==> src/rtl/aligner_pkg.sv <==
// Lane state encoding and width helper for the multi-lane bitslip aligner.
// Combinational helpers only; no clocked logic and no handshake.
package aligner_pkg;

  typedef enum logic [1:0] {
    ST_MONITOR = 2'd0,
    ST_SLIP    = 2'd1,
    ST_DET_RST = 2'd2,
    ST_SETTLE  = 2'd3
  } lane_state_e;

  // Bits needed to hold the values 0..n-1, never less than one bit.
  function automatic int width_of(input int n);
    return (n <= 2) ? 1 : $clog2(n);
  endfunction

endpackage

==> src/rtl/multi_lane_aligner_if.sv <==
// Per-lane alignment bus: misalignment pulses in; slip, detector reset, lock, slip index, fail out.
// Plain level signals with no flow control; LANES=1 instances connect a single lane.
interface multi_lane_aligner_if #(
  parameter int LANES = 4,
  parameter int SW    = 4
);
  logic [LANES-1:0]    n_align;
  logic [LANES-1:0]    align;
  logic [LANES-1:0]    detector_rst;
  logic [LANES-1:0]    locked;
  logic [LANES-1:0]    fail;
  logic [LANES*SW-1:0] slip_pos;

  modport master (output n_align, input align, detector_rst, locked, fail, slip_pos);
  modport slave  (input n_align, output align, detector_rst, locked, fail, slip_pos);
endinterface

==> src/rtl/aligner_lane.sv <==
// One alignment lane: MONITOR -> SLIP (1 cycle) -> DET_RST -> SETTLE -> MONITOR; align 1 cycle after pulse.
// No backpressure: pulses outside MONITOR are dropped. ALIGNER_SWEEP_TIMEOUT_EN adds the 2-sweep fail stop.
module aligner_lane import aligner_pkg::*; #(
  parameter int SLIP_POSITIONS = 10,
  parameter int DET_RST_CYCLES = 4,
  parameter int SETTLE_CYCLES  = 16,
  parameter int LOCK_CYCLES    = 64
) (
  input  logic                  clk,
  input  logic                  rst_n,
  multi_lane_aligner_if.slave   bus
);

  localparam int TMAX = (DET_RST_CYCLES > SETTLE_CYCLES) ? DET_RST_CYCLES : SETTLE_CYCLES;
  localparam int TW   = width_of(TMAX);
  localparam int CW   = width_of(LOCK_CYCLES + 1);
  localparam int PW   = width_of(SLIP_POSITIONS);

  lane_state_e   state, state_nx;
  logic [TW-1:0] timer, timer_nx;
  logic [CW-1:0] cnt, cnt_nx;
  logic [PW-1:0] pos, pos_nx;
  logic          slip_go;
  logic          cnt_full;
  logic          locked;
  logic          fail_q;

  assign cnt_full = (cnt == CW'(LOCK_CYCLES));
  assign locked   = (state == ST_MONITOR) && cnt_full;

  always_comb begin
    state_nx = state;
    timer_nx = timer;
    cnt_nx   = '0;
    pos_nx   = pos;
    slip_go  = 1'b0;
    unique case (state)
      ST_MONITOR: begin
        if (bus.n_align[0]) begin
          if (!fail_q) begin
            state_nx = ST_SLIP;
            slip_go  = 1'b1;
            pos_nx   = (pos == PW'(SLIP_POSITIONS - 1)) ? '0 : pos + 1'b1;
          end
        end else begin
          cnt_nx = cnt_full ? cnt : cnt + 1'b1;
        end
      end
      ST_SLIP: begin
        state_nx = ST_DET_RST;
        timer_nx = '0;
      end
      ST_DET_RST: begin
        if (timer == TW'(DET_RST_CYCLES - 1)) begin
          state_nx = ST_SETTLE;
          timer_nx = '0;
        end else begin
          timer_nx = timer + 1'b1;
        end
      end
      ST_SETTLE: begin
        if (timer == TW'(SETTLE_CYCLES - 1)) begin
          state_nx = ST_MONITOR;
          timer_nx = '0;
        end else begin
          timer_nx = timer + 1'b1;
        end
      end
      default: begin
        state_nx = ST_DET_RST;
        timer_nx = '0;
      end
    endcase
  end

  always_ff @(posedge clk or negedge rst_n) begin
    if (!rst_n) begin
      state <= ST_DET_RST;
      timer <= '0;
      cnt   <= '0;
      pos   <= '0;
    end else begin
      state <= state_nx;
      timer <= timer_nx;
      cnt   <= cnt_nx;
      pos   <= pos_nx;
    end
  end

`ifdef ALIGNER_SWEEP_TIMEOUT_EN
  // A sweep is one wrap of the slip index; the second wrap without lock parks the lane.
  logic [1:0] sweeps, sweeps_nx;
  logic       fail_nx;

  always_comb begin
    sweeps_nx = locked ? 2'd0 : sweeps;
    fail_nx   = fail_q;
    if (slip_go && (pos == PW'(SLIP_POSITIONS - 1))) begin
      if (sweeps_nx == 2'd1) fail_nx = 1'b1;
      if (sweeps_nx != 2'd2) sweeps_nx = sweeps_nx + 2'd1;
    end
  end

  always_ff @(posedge clk or negedge rst_n) begin
    if (!rst_n) begin
      sweeps <= 2'd0;
      fail_q <= 1'b0;
    end else begin
      sweeps <= sweeps_nx;
      fail_q <= fail_nx;
    end
  end
`else
  assign fail_q = 1'b0;
`endif

  assign bus.align        = (state == ST_SLIP);
  assign bus.detector_rst = (state == ST_DET_RST);
  assign bus.locked       = locked;
  assign bus.slip_pos     = pos;
  assign bus.fail         = fail_q;

endmodule

==> src/rtl/multi_lane_aligner.sv <==
// LANES independent bitslip aligners plus a registered all-locked flag (1 cycle behind the lane AND).
// No backpressure; ALIGNER_SWEEP_TIMEOUT_EN enables per-lane fail_o, otherwise fail_o is constant 0.
module multi_lane_aligner import aligner_pkg::*; #(
  parameter  int LANES          = 4,
  parameter  int SLIP_POSITIONS = 10,
  parameter  int DET_RST_CYCLES = 4,
  parameter  int SETTLE_CYCLES  = 16,
  parameter  int LOCK_CYCLES    = 64,
  localparam int SW             = width_of(SLIP_POSITIONS)
) (
  input  logic                sys_clk,
  input  logic                sys_rst_n,
  input  logic [LANES-1:0]    n_align_i,
  output logic [LANES-1:0]    align_o,
  output logic [LANES-1:0]    detector_rst_o,
  output logic [LANES-1:0]    locked_o,
  output logic [LANES*SW-1:0] slip_pos_o,
  output logic                all_locked_o,
  output logic [LANES-1:0]    fail_o
);

  for (genvar l = 0; l < LANES; l++) begin : g_lane
    multi_lane_aligner_if #(.LANES(1), .SW(SW)) lane_bus ();

    assign lane_bus.n_align = n_align_i[l];

    aligner_lane #(
      .SLIP_POSITIONS (SLIP_POSITIONS),
      .DET_RST_CYCLES (DET_RST_CYCLES),
      .SETTLE_CYCLES  (SETTLE_CYCLES),
      .LOCK_CYCLES    (LOCK_CYCLES)
    ) u_lane (
      .clk   (sys_clk),
      .rst_n (sys_rst_n),
      .bus   (lane_bus.slave)
    );

    assign align_o[l]              = lane_bus.align[0];
    assign detector_rst_o[l]       = lane_bus.detector_rst[0];
    assign locked_o[l]             = lane_bus.locked[0];
    assign fail_o[l]               = lane_bus.fail[0];
    assign slip_pos_o[l*SW +: SW]  = lane_bus.slip_pos;
  end

  always_ff @(posedge sys_clk or negedge sys_rst_n) begin
    if (!sys_rst_n) all_locked_o <= 1'b0;
    else            all_locked_o <= &locked_o;
  end

endmodule

==> config.mk <==
export PLATFORM = asap7
export DESIGN_NAME = multi_lane_aligner
export DESIGN_NICKNAME = d
export VERILOG_FILES = /design/src/rtl/aligner_pkg.sv /design/src/rtl/multi_lane_aligner_if.sv /design/src/rtl/aligner_lane.sv /design/src/rtl/multi_lane_aligner.sv
export SDC_FILE = /design/constraint.sdc
export NUM_CORES = 1
export LEC_CHECK = 0
export BUFFER_PORTS_ARGS = -buffer_cell BUFx2_ASAP7_75t_R
export CORE_MARGIN = 2.5
export CORE_UTILIZATION = 55
export CORNER = BC
export DETAILED_ROUTE_END_ITERATION = 10
export PLACE_DENSITY_LB_ADDON = 0.2
export SETUP_SLACK_MARGIN = 5.0
export SLEW_MARGIN = 20
export SYNTH_ARGS = -nofsm -noshare
export SYNTH_HDL_FRONTEND = slang
export SYNTH_SLANG_ARGS = --single-unit
==> constraint.sdc <==
# times in ps, capacitances in fF
create_clock -name sys_clk -period 175 [get_ports sys_clk]
set_input_delay 0 -clock sys_clk [delete_from_list [all_inputs] [get_ports sys_clk]]
set_output_delay 0 -clock sys_clk [all_outputs]
set_load 3 [all_outputs]
==> results.cfg, run 1 <==
[run_status]
status = complete, but fails checks
violations = setup timing

[power]
power_w = 0.00193
intPower_w = 0.00117
power_density_mw_per_mm2 = 29000
ir_worst_vdd_uv = 9380
p_leak_nw = 36.5
power_frac_seq = 0.432
combPwrFrac = 0.386
switching_share = 0.393
p_sw_w = 0.000759
p_clk_frac = 0.182

[critical_path]
worst-path-stages = 4
cp_slowest_cell = DFFASRHQNx1
worstPathRequired_ps = 175
cp_num_buf_inv = 1
r2r_start = g_lane[3].u_lane.cnt[2]
path_cells = AND4x1 -> AND3x1 -> AND4x2 -> BUFx6f
cp-end-kind = output port
cp_max_fo = 3
critical-path-max-stage-delay_ps = 51
cp.arrival_ps = 188
reg2reg_to = g_lane[3].u_lane.cnt[6]
reg2reg_slack_ps = 8
critPathTopFamily = simple AND/OR/NAND/NOR gates
critPathLaunch = g_lane[3].u_lane.cnt[4]
crit_type = flop to output port
ff2ff_path_depth = 5
crit_path_end = locked_o[3]
start_kind = flop

[timing]
rsz0062_at_grt = yes
hold_viol = 0
period_share = 1.08
relSlewSlack = 0.813
max_freq_mhz = 5310
slew_violations = 0
finClkSkew_ps = 5.68
setup_slack_ps = -13.2
hold_slack_ps = 3.38
period_minus_slack_ps = 188
setup_viol = 1
tightest_slew_ps = 59.9

[yosys]
synth_top_cell_area_share = 0.491
yosys.area.top_type = DFFASRHQNx1
synth.most_common_cell = DFFASRHQNx1
synth.avg_cell_area_um2 = 0.143
synthFlopType = DFFASRHQNx1
ys_types = 27
synth_commonest_cells = DFFASRHQNx1, INVx1, AND3x1
synth_warnings = 1
ys_ff_latch = 69
syn_inst = 372
synthTopCellsByArea = DFFASRHQNx1, AND3x1, AND2x2
synthArstFlopShare = 1.00
synth_area_um2 = 53.3
yosysSeqAreaShare = 0.491

[routing]
drt-total-wl_um = 989
wl_m4_um = 91
num_vias = 3836
drt_iter0_drc = 90
wl_m3_um = 510
ant_nets = 0
avgViaCountPerCell = 6.34
first_pass_iters = 3
wl_per_cell_um = 1.63
drc = 0
drt-m2-wl_um = 367

[die]
io_pins = 39
die_area_um2 = 220
die_w_um = 14.8
start_util = 0.577
coreArea_um2 = 92.4
rows = 35
chipHeight_um = 14.8

[global_route]
overflow = 0
grt_max_degree = 18
grtUsageTotal = 0.0535
grt_pass1_wl_mm = 1.61
grt_pass1_vias = 3514

[cts]
cts_made_buffers = 9
cts_root_buf = BUFx2
path_clk_slew_ps = 28
insertion_delay_ps = 48
cts.path.max_buffers = 2
htree_levels = 3
clock-sinks = 69
cts_tree = done

[placed_design]
numPortBuffers = 34
globalplace.congestion = 0.529
hpwl_um = 692

[flow_run]
drv_cap = 0

[cells_and_area]
diodes = 0
area_growth_pct = 25.0
drive_above_1_share = 0.364
nets = 536

[min_path]
hp-class = input port to flop
cells by family (layout without fill, tap and decap cells):
kind of cell | count (synthesis) | in the layout | synth area share
buffers and inverters | 73 | 165 | 0.0775
xor gates and xnor gates | 17 | 17 | 0.0512
other | 2 | 73 | 0.00164
AOI/OAI and AO/OA | 70 | 70 | 0.140
DFF | 69 | 69 | 0.491
and+or+nand+nor | 141 | 141 | 0.239
worst register-to-register path, stage by stage, from the launching register on:
cell and delay (ps):
DFFASRHQNx1 47, BUFx3 18, OR5x1 34, OR2x2 22, XNOR2x2 21, AND2x2 14
worst min path at each step:
| stage | start | cells past startpoint | slack, ps | endpoint |
|---|---|---|---|---|
| 2_1_floorplan | sys_rst_n | 0 | -26 | g_lane[0].u_lane.state[1] |
| 3_3_place_gp | sys_rst_n | 1 | 13 | g_lane[3].u_lane.state[0] |
| 3_5_place_dp | sys_rst_n | 1 | 13 | g_lane[3].u_lane.state[0] |
| 4_1_cts | n_align_i[0] | 5 | 1 | g_lane[0].u_lane.cnt[6] |
| 5_1_grt | n_align_i[0] | 5 | 0.7 | g_lane[0].u_lane.cnt[4] |
| 6_report | n_align_i[0] | 5 | 3 | g_lane[0].u_lane.cnt[6] |
cells in the final DEF (no fill, tap or decap), types with 10 or more instances in the layout:
cell	instances
OAI21x1	16
NOR2x1	15
DFFASRHQNx1	69
OA21x2	11
AO21x1	26
INVx1	40
BUFx3	55
AND3x1	39
XNOR2x2	12
OR3x1	13
NAND2x1	19
TIEHIx1	69
OR4x1	10
AND2x2	27
BUFx2	53
state kept, by name (all words and copies together) (netlist names):
register and flops:
all_locked_o 1, g_lane.u_lane.bus.slip_pos 16, g_lane.u_lane.state 8, g_lane.u_lane.timer 16, g_lane.u_lane.cnt 28
power by group through the flow:
stage          logic (W)  clock network (W)  registers [W]
3_3_place_gp    0.000669                  0       0.000855
6_report        0.000745           0.000353       0.000835
5_1_grt         0.000785           0.000374       0.000846
3_5_place_dp    0.000677                  0       0.000858
2_1_floorplan   0.000669                  0       0.000774
4_1_cts         0.000724           0.000355       0.000832
routing by layer:
layer,part of all wire,track usage,vias up
M6,0,0,0
M7,0,0,-
M4,0.092,0.0206,29
M5,0.020,0.0160,0
M1,-,-,1472
M2,0.37,0.115,2155
M3,0.52,0.108,180
layout make-up:
class | instances | area [µm²]
multi-input cells | 228 | 22.9
clock buffers | 10 | 0.831
clock inverters | 6 | 0.539
well taps | 70 | 2.04
tie cells | 73 | 3.19
flip-flops and latches | 69 | 26.2
repair buffers | 105 | 8.89
inverters | 44 | 2.00
fillers | 471 | 25.8
timing repair:
action,in CTS,in global routing
pin swaps,6,6
gates cloned,0,0
resized for setup,9,5
hold endpoints to repair,109,0
hold buffers,14,0
endpoints found under the setup margin,9,11
setup buffers,24,15
per-stage QoR:
stage	instances	util	cell area, µm²	setup WS [ps]	setup TNS (ps)
floorplan	443	-	56.4	11.7	0
global placement	536	0.654	60.4	13.6	0
CTS	590	0.705	65.1	-12.9	-12.9
finish	605	0.721	66.6	-13.2	-13.2
detailed placement	536	0.654	60.4	10.9	0
global route	605	0.721	66.6	-19.5	-23.9
Power figures use the tool's default switching activity.
==> run 2: changes to the inputs <==
- CTS_BUF_LIST: default -> BUFx16f_ASAP7_75t_R
- CTS_CLUSTER_SIZE: default -> 24
- clock period: 175 -> 205 ps (I/O delays scaled with it)
==> results.cfg, run 2 (synthesis gave the netlist of run 1 again) <==
[routing]
first_pass_iters = 4
drc = 0
wl_per_cell_um = 1.61
ant_nets = 0
drt-total-wl_um = 884
num_vias = 3543
avgViaCountPerCell = 6.45
drt_iter0_drc = 67

[critical_path]
cp.arrival_ps = 181
start_kind = flop
r2r_start = g_lane[0].u_lane.cnt[1]
cp-end-kind = output port
critPathLaunch = g_lane[2].u_lane.state[0]
crit_type = flop to output port
worstPathRequired_ps = 205
cp_max_fo = 10
ff2ff_path_depth = 4
reg2reg_slack_ps = 37
crit_path_end = locked_o[2]
reg2reg_to = g_lane[0].u_lane.cnt[5]

[timing]
finalSetupTns_ps = 0
hold_viol = 0
setup_viol = 0
relSlewSlack = 0.728
period_share = 0.884
slew_violations = 0
tightest_slew_ps = 87.0
finClkSkew_ps = 3.86
rsz0062_at_grt = no
max_freq_mhz = 5520
period_minus_slack_ps = 181

[cts]
cts_made_buffers = 9
cts_resized = 0
clock-sinks = 69
cts.path.max_buffers = 2
path_clk_slew_ps = 9
cts_root_buf = BUFx16f
ctsHoldBuffers = 8
insertion_delay_ps = 37
htree_levels = 3
cts_setup_buffers = 0
cts_tree = done

[global_route]
grt_max_degree = 26
grtUsageTotal = 0.0489
overflow = 0
grt_pass1_vias = 3132
grt_pass1_wl_mm = 1.47

[power]
ir_worst_vdd_uv = 10400
intPower_w = 0.00127
p_clk_frac = 0.323
p_sw_w = 0.000646
combPwrFrac = 0.293
switching_share = 0.337
power_density_mw_per_mm2 = 30300
p_leak_nw = 31.4
power_frac_seq = 0.385

[cells_and_area]
instances_no_fill = 549
largest_reg_flops = 28
nets = 482
drive_above_1_share = 0.278
regMostFlops = g_lane.u_lane.cnt
fillers = 499
area_growth_pct = 18.7
layout_common_cells = DFFASRHQNx1, TIEHIx1, INVx1, BUFx2, AND3x1
diodes = 0

[flow_run]
drv_cap = 0

[die]
io_pins = 39
coreArea_um2 = 92.4
chipHeight_um = 14.8
rows = 35
die_w_um = 14.8
start_util = 0.577
die_area_um2 = 220

[placed_design]
numPortBuffers = 34
hpwl_um = 649
globalplace.congestion = 0.521
place_inst = 527

[min_path]
hp-class = input port to asynchronous set/reset pin

[run_status]
status = finished clean
==> run 2: worst min path at each step <==
stage	end	slack [ps]	depth (start not counted)
floorplan	g_lane[0].u_lane.state[1]	-26	0
global placement	g_lane[3].u_lane.timer[1]	21	1
detailed placement	g_lane[3].u_lane.timer[0]	22	1
CTS	g_lane[0].u_lane.cnt[2]	4	4
global route	g_lane[2].u_lane.state[1]	4	4
finish	g_lane[2].u_lane.state[1]	4	4
==> run 2: per-stage QoR <==
step | instance area (µm²) | power, W | setup slack (ps) | hold WS (ps) | util
2_1_floorplan | 56.4 | 0.00123 | 41.7 | -25.8 | -
3_3_place_gp | 59.5 | 0.00129 | 40.9 | 20.9 | 0.644
3_5_place_dp | 59.5 | 0.00130 | 40.4 | 22.1 | 0.644
4_1_cts | 63.2 | 0.00192 | 20.4 | 4.27 | 0.684
5_1_grt | 63.2 | 0.00198 | 15.2 | 4.18 | 0.684
6_report | 63.2 | 0.00191 | 23.7 | 4.08 | 0.684
==> run 2: layer usage <==
layer,track usage,vias up,routed length (µm)
M2,0.111,1975,345
M6,0,0,0
M4,0.0208,26,86
M5,0.0149,0,24
M1,-,1362,-
M3,0.0919,180,428
M7,0,-,0
==> run 2: cell type report <==
type / instances / area, µm² / share of cell area
flip-flops and latches: 69 / 26.2 / 0.414
clock buffers: 9 / 2.89 / 0.0457
tie cells: 73 / 3.19 / 0.0505
clock inverters: 5 / 0.277 / 0.00438
repair buffers: 51 / 3.85 / 0.0609
multi-input cells: 228 / 22.9 / 0.362
inverters: 44 / 1.92 / 0.0304
well taps: 70 / 2.04 / 0.0323
==> run 2: critical path, stage by stage (launching register included) <==
cell         delay [ps]
DFFASRHQNx1          61
AND4x1               28
AND4x1               32
BUFx2                22
==> run 2: power groups by stage <==
stage	Combinational [W]	Clock (W)	Sequential, W
global placement	0.000552	0	0.000740
detailed placement	0.000560	0	0.000742
floorplan	0.000571	0	0.000661
finish	0.000561	0.000618	0.000736
global route	0.000589	0.000643	0.000748
CTS	0.000564	0.000623	0.000737
==> run 3: changes to the inputs <==
==> constraint.sdc (replaced) <==
# times in ps, capacitances in fF
create_clock -name sys_clk -period 205 [get_ports sys_clk]
set_input_delay 10.25 -clock sys_clk [delete_from_list [all_inputs] [get_ports sys_clk]]
set_output_delay 10.25 -clock sys_clk [all_outputs]
set_load 3 [all_outputs]
==> results.cfg, run 3 (synthesis gave the netlist of run 1 again) <==
[global_route]
grtUsageTotal = 0.0478
overflow = 0
grt_pass1_wl_mm = 1.44
grt_max_degree = 34
grt_pass1_vias = 3081

[die]
chipHeight_um = 14.8
coreArea_um2 = 92.4
io_pins = 39
die_w_um = 14.8
rows = 35
die_area_um2 = 220
start_util = 0.577

[timing]
setup_slack_ps = 15.0
slew_violations = 0
tightest_slew_ps = 122
rsz0062_at_grt = no
max_freq_mhz = 5260
setup_viol = 0
period_minus_slack_ps = 190
finalSetupTns_ps = 0
hold_viol = 5
period_share = 0.927
relSlewSlack = 0.619
hold_slack_ps = -1.69
finClkSkew_ps = 3.87

[routing]
avgViaCountPerCell = 6.52
num_vias = 3538
wl_per_cell_um = 1.60
drt_iter0_drc = 69
drc = 0
first_pass_iters = 3
drt-total-wl_um = 867
ant_nets = 0

[power]
p_clk_frac = 0.322
intPower_w = 0.00127
power_density_mw_per_mm2 = 30500
p_sw_w = 0.000647
p_leak_nw = 31.2
ir_worst_vdd_uv = 10400
power_frac_seq = 0.381
switching_share = 0.337
combPwrFrac = 0.297

[cts]
path_clk_slew_ps = 9
clock-sinks = 69
cts_resized = 0
insertion_delay_ps = 37
cts_tree = done
cts.path.max_buffers = 2
cts_root_buf = BUFx16f
htree_levels = 3
cts_made_buffers = 9

[placed_design]
post-place-ws_ps = 40.4
numPortBuffers = 34
globalplace.congestion = 0.521
place_inst = 527
hpwl_um = 649

[critical_path]
cp.arrival_ps = 180
crit_type = flop to output port
start_kind = flop
cp_max_fo = 4
cp-end-kind = output port
worstPathRequired_ps = 195

[flow_run]
drv_cap = 0

[cells_and_area]
postLayoutCoreUtil = 0.680
instances_no_fill = 543
diodes = 0
largest_reg_flops = 28
layout_common_cells = DFFASRHQNx1, TIEHIx1, INVx1, AND3x1, BUFx2
nets = 476
regMostFlops = g_lane.u_lane.cnt
area_growth_pct = 17.9
drive_above_1_share = 0.268
fillers = 497

[run_status]
status = complete, but fails checks
violations = hold timing

[min_path]
hp-class = input port to asynchronous set/reset pin
==> run 3: changes by cell type in the layout (fill, tap and decap cells not counted) <==
cell	before	now
BUFx2	42	35
BUFx3	9	10
==> run 3: repair_timing <==
action | in CTS | in global routing
setup endpoints to repair | 0 | 1
setup buffers | 0 | 1
endpoints found under the hold margin | 25 | 0
hold buffers | 1 | 0
==> run 3: worst paths after layout <==
check	slack (ps)	start	endpoint	cells after the start
setup / recovery	15	g_lane[3].u_lane.cnt[2]	locked_o[3]	4
hold / removal	-2	sys_rst_n	g_lane[3].u_lane.timer[0]	2
setup reg to reg	37	g_lane[0].u_lane.cnt[1]	g_lane[0].u_lane.cnt[5]	4
hold reg to reg	49	g_lane[3].u_lane.timer[2]	g_lane[3].u_lane.timer[2]	1
max in group asynchronous	129	sys_rst_n	g_lane[3].u_lane.cnt[1]	3
min in group sys_clk	4	n_align_i[0]	g_lane[0].u_lane.cnt[6]	3
==> run 3: final cells by class <==
class	count	area [µm²]	area share
well taps	70	2.04	0.0325
repair buffers	45	3.43	0.0546
clock buffers	9	2.89	0.0460
inverters	44	1.92	0.0306
clock inverters	5	0.277	0.00441
tie cells	73	3.19	0.0508
multi-input cells	228	22.9	0.365
flip-flops and latches	69	26.2	0.417
==> run 3: routing by layer <==
metal / wire (µm) / vias to the layer above / GRT usage
M1: - / 1350 / -
M2: 348 / 1984 / 0.109
M5: 25 / 0 / 0.0153
M3: 413 / 178 / 0.0884
M4: 80 / 26 / 0.0213
M7: 0 / - / 0
M6: 0 / 0 / 0
==> run 3: metrics by stage <==
| step | hold slack, ps | area (µm²) | total power, W |
|---|---|---|---|
| 4_1_cts | 3.18 | 62.7 | 0.00192 |
| 5_1_grt | 2.15 | 62.8 | 0.00198 |
| 2_1_floorplan | -15.5 | 56.4 | 0.00123 |
| 6_report | -1.69 | 62.8 | 0.00192 |
| 3_5_place_dp | 32.3 | 59.5 | 0.00130 |
| 3_3_place_gp | 31.2 | 59.5 | 0.00129 |
==> run 3: power groups by stage <==
stage / Combinational (W) / Clock (W) / Sequential (W)
floorplan: 0.000571 / 0 / 0.000661
global placement: 0.000552 / 0 / 0.000740
detailed placement: 0.000560 / 0 / 0.000742
CTS: 0.000561 / 0.000623 / 0.000737
global route: 0.000598 / 0.000643 / 0.000741
finish: 0.000569 / 0.000618 / 0.000730
==> run 3: worst max-delay path, cell delays in order, from the launching register on <==
cell and delay, ps:
DFFASRHQNx1 49, AND4x1 26, AND3x1 22, AND4x2 28
BUFx2 18
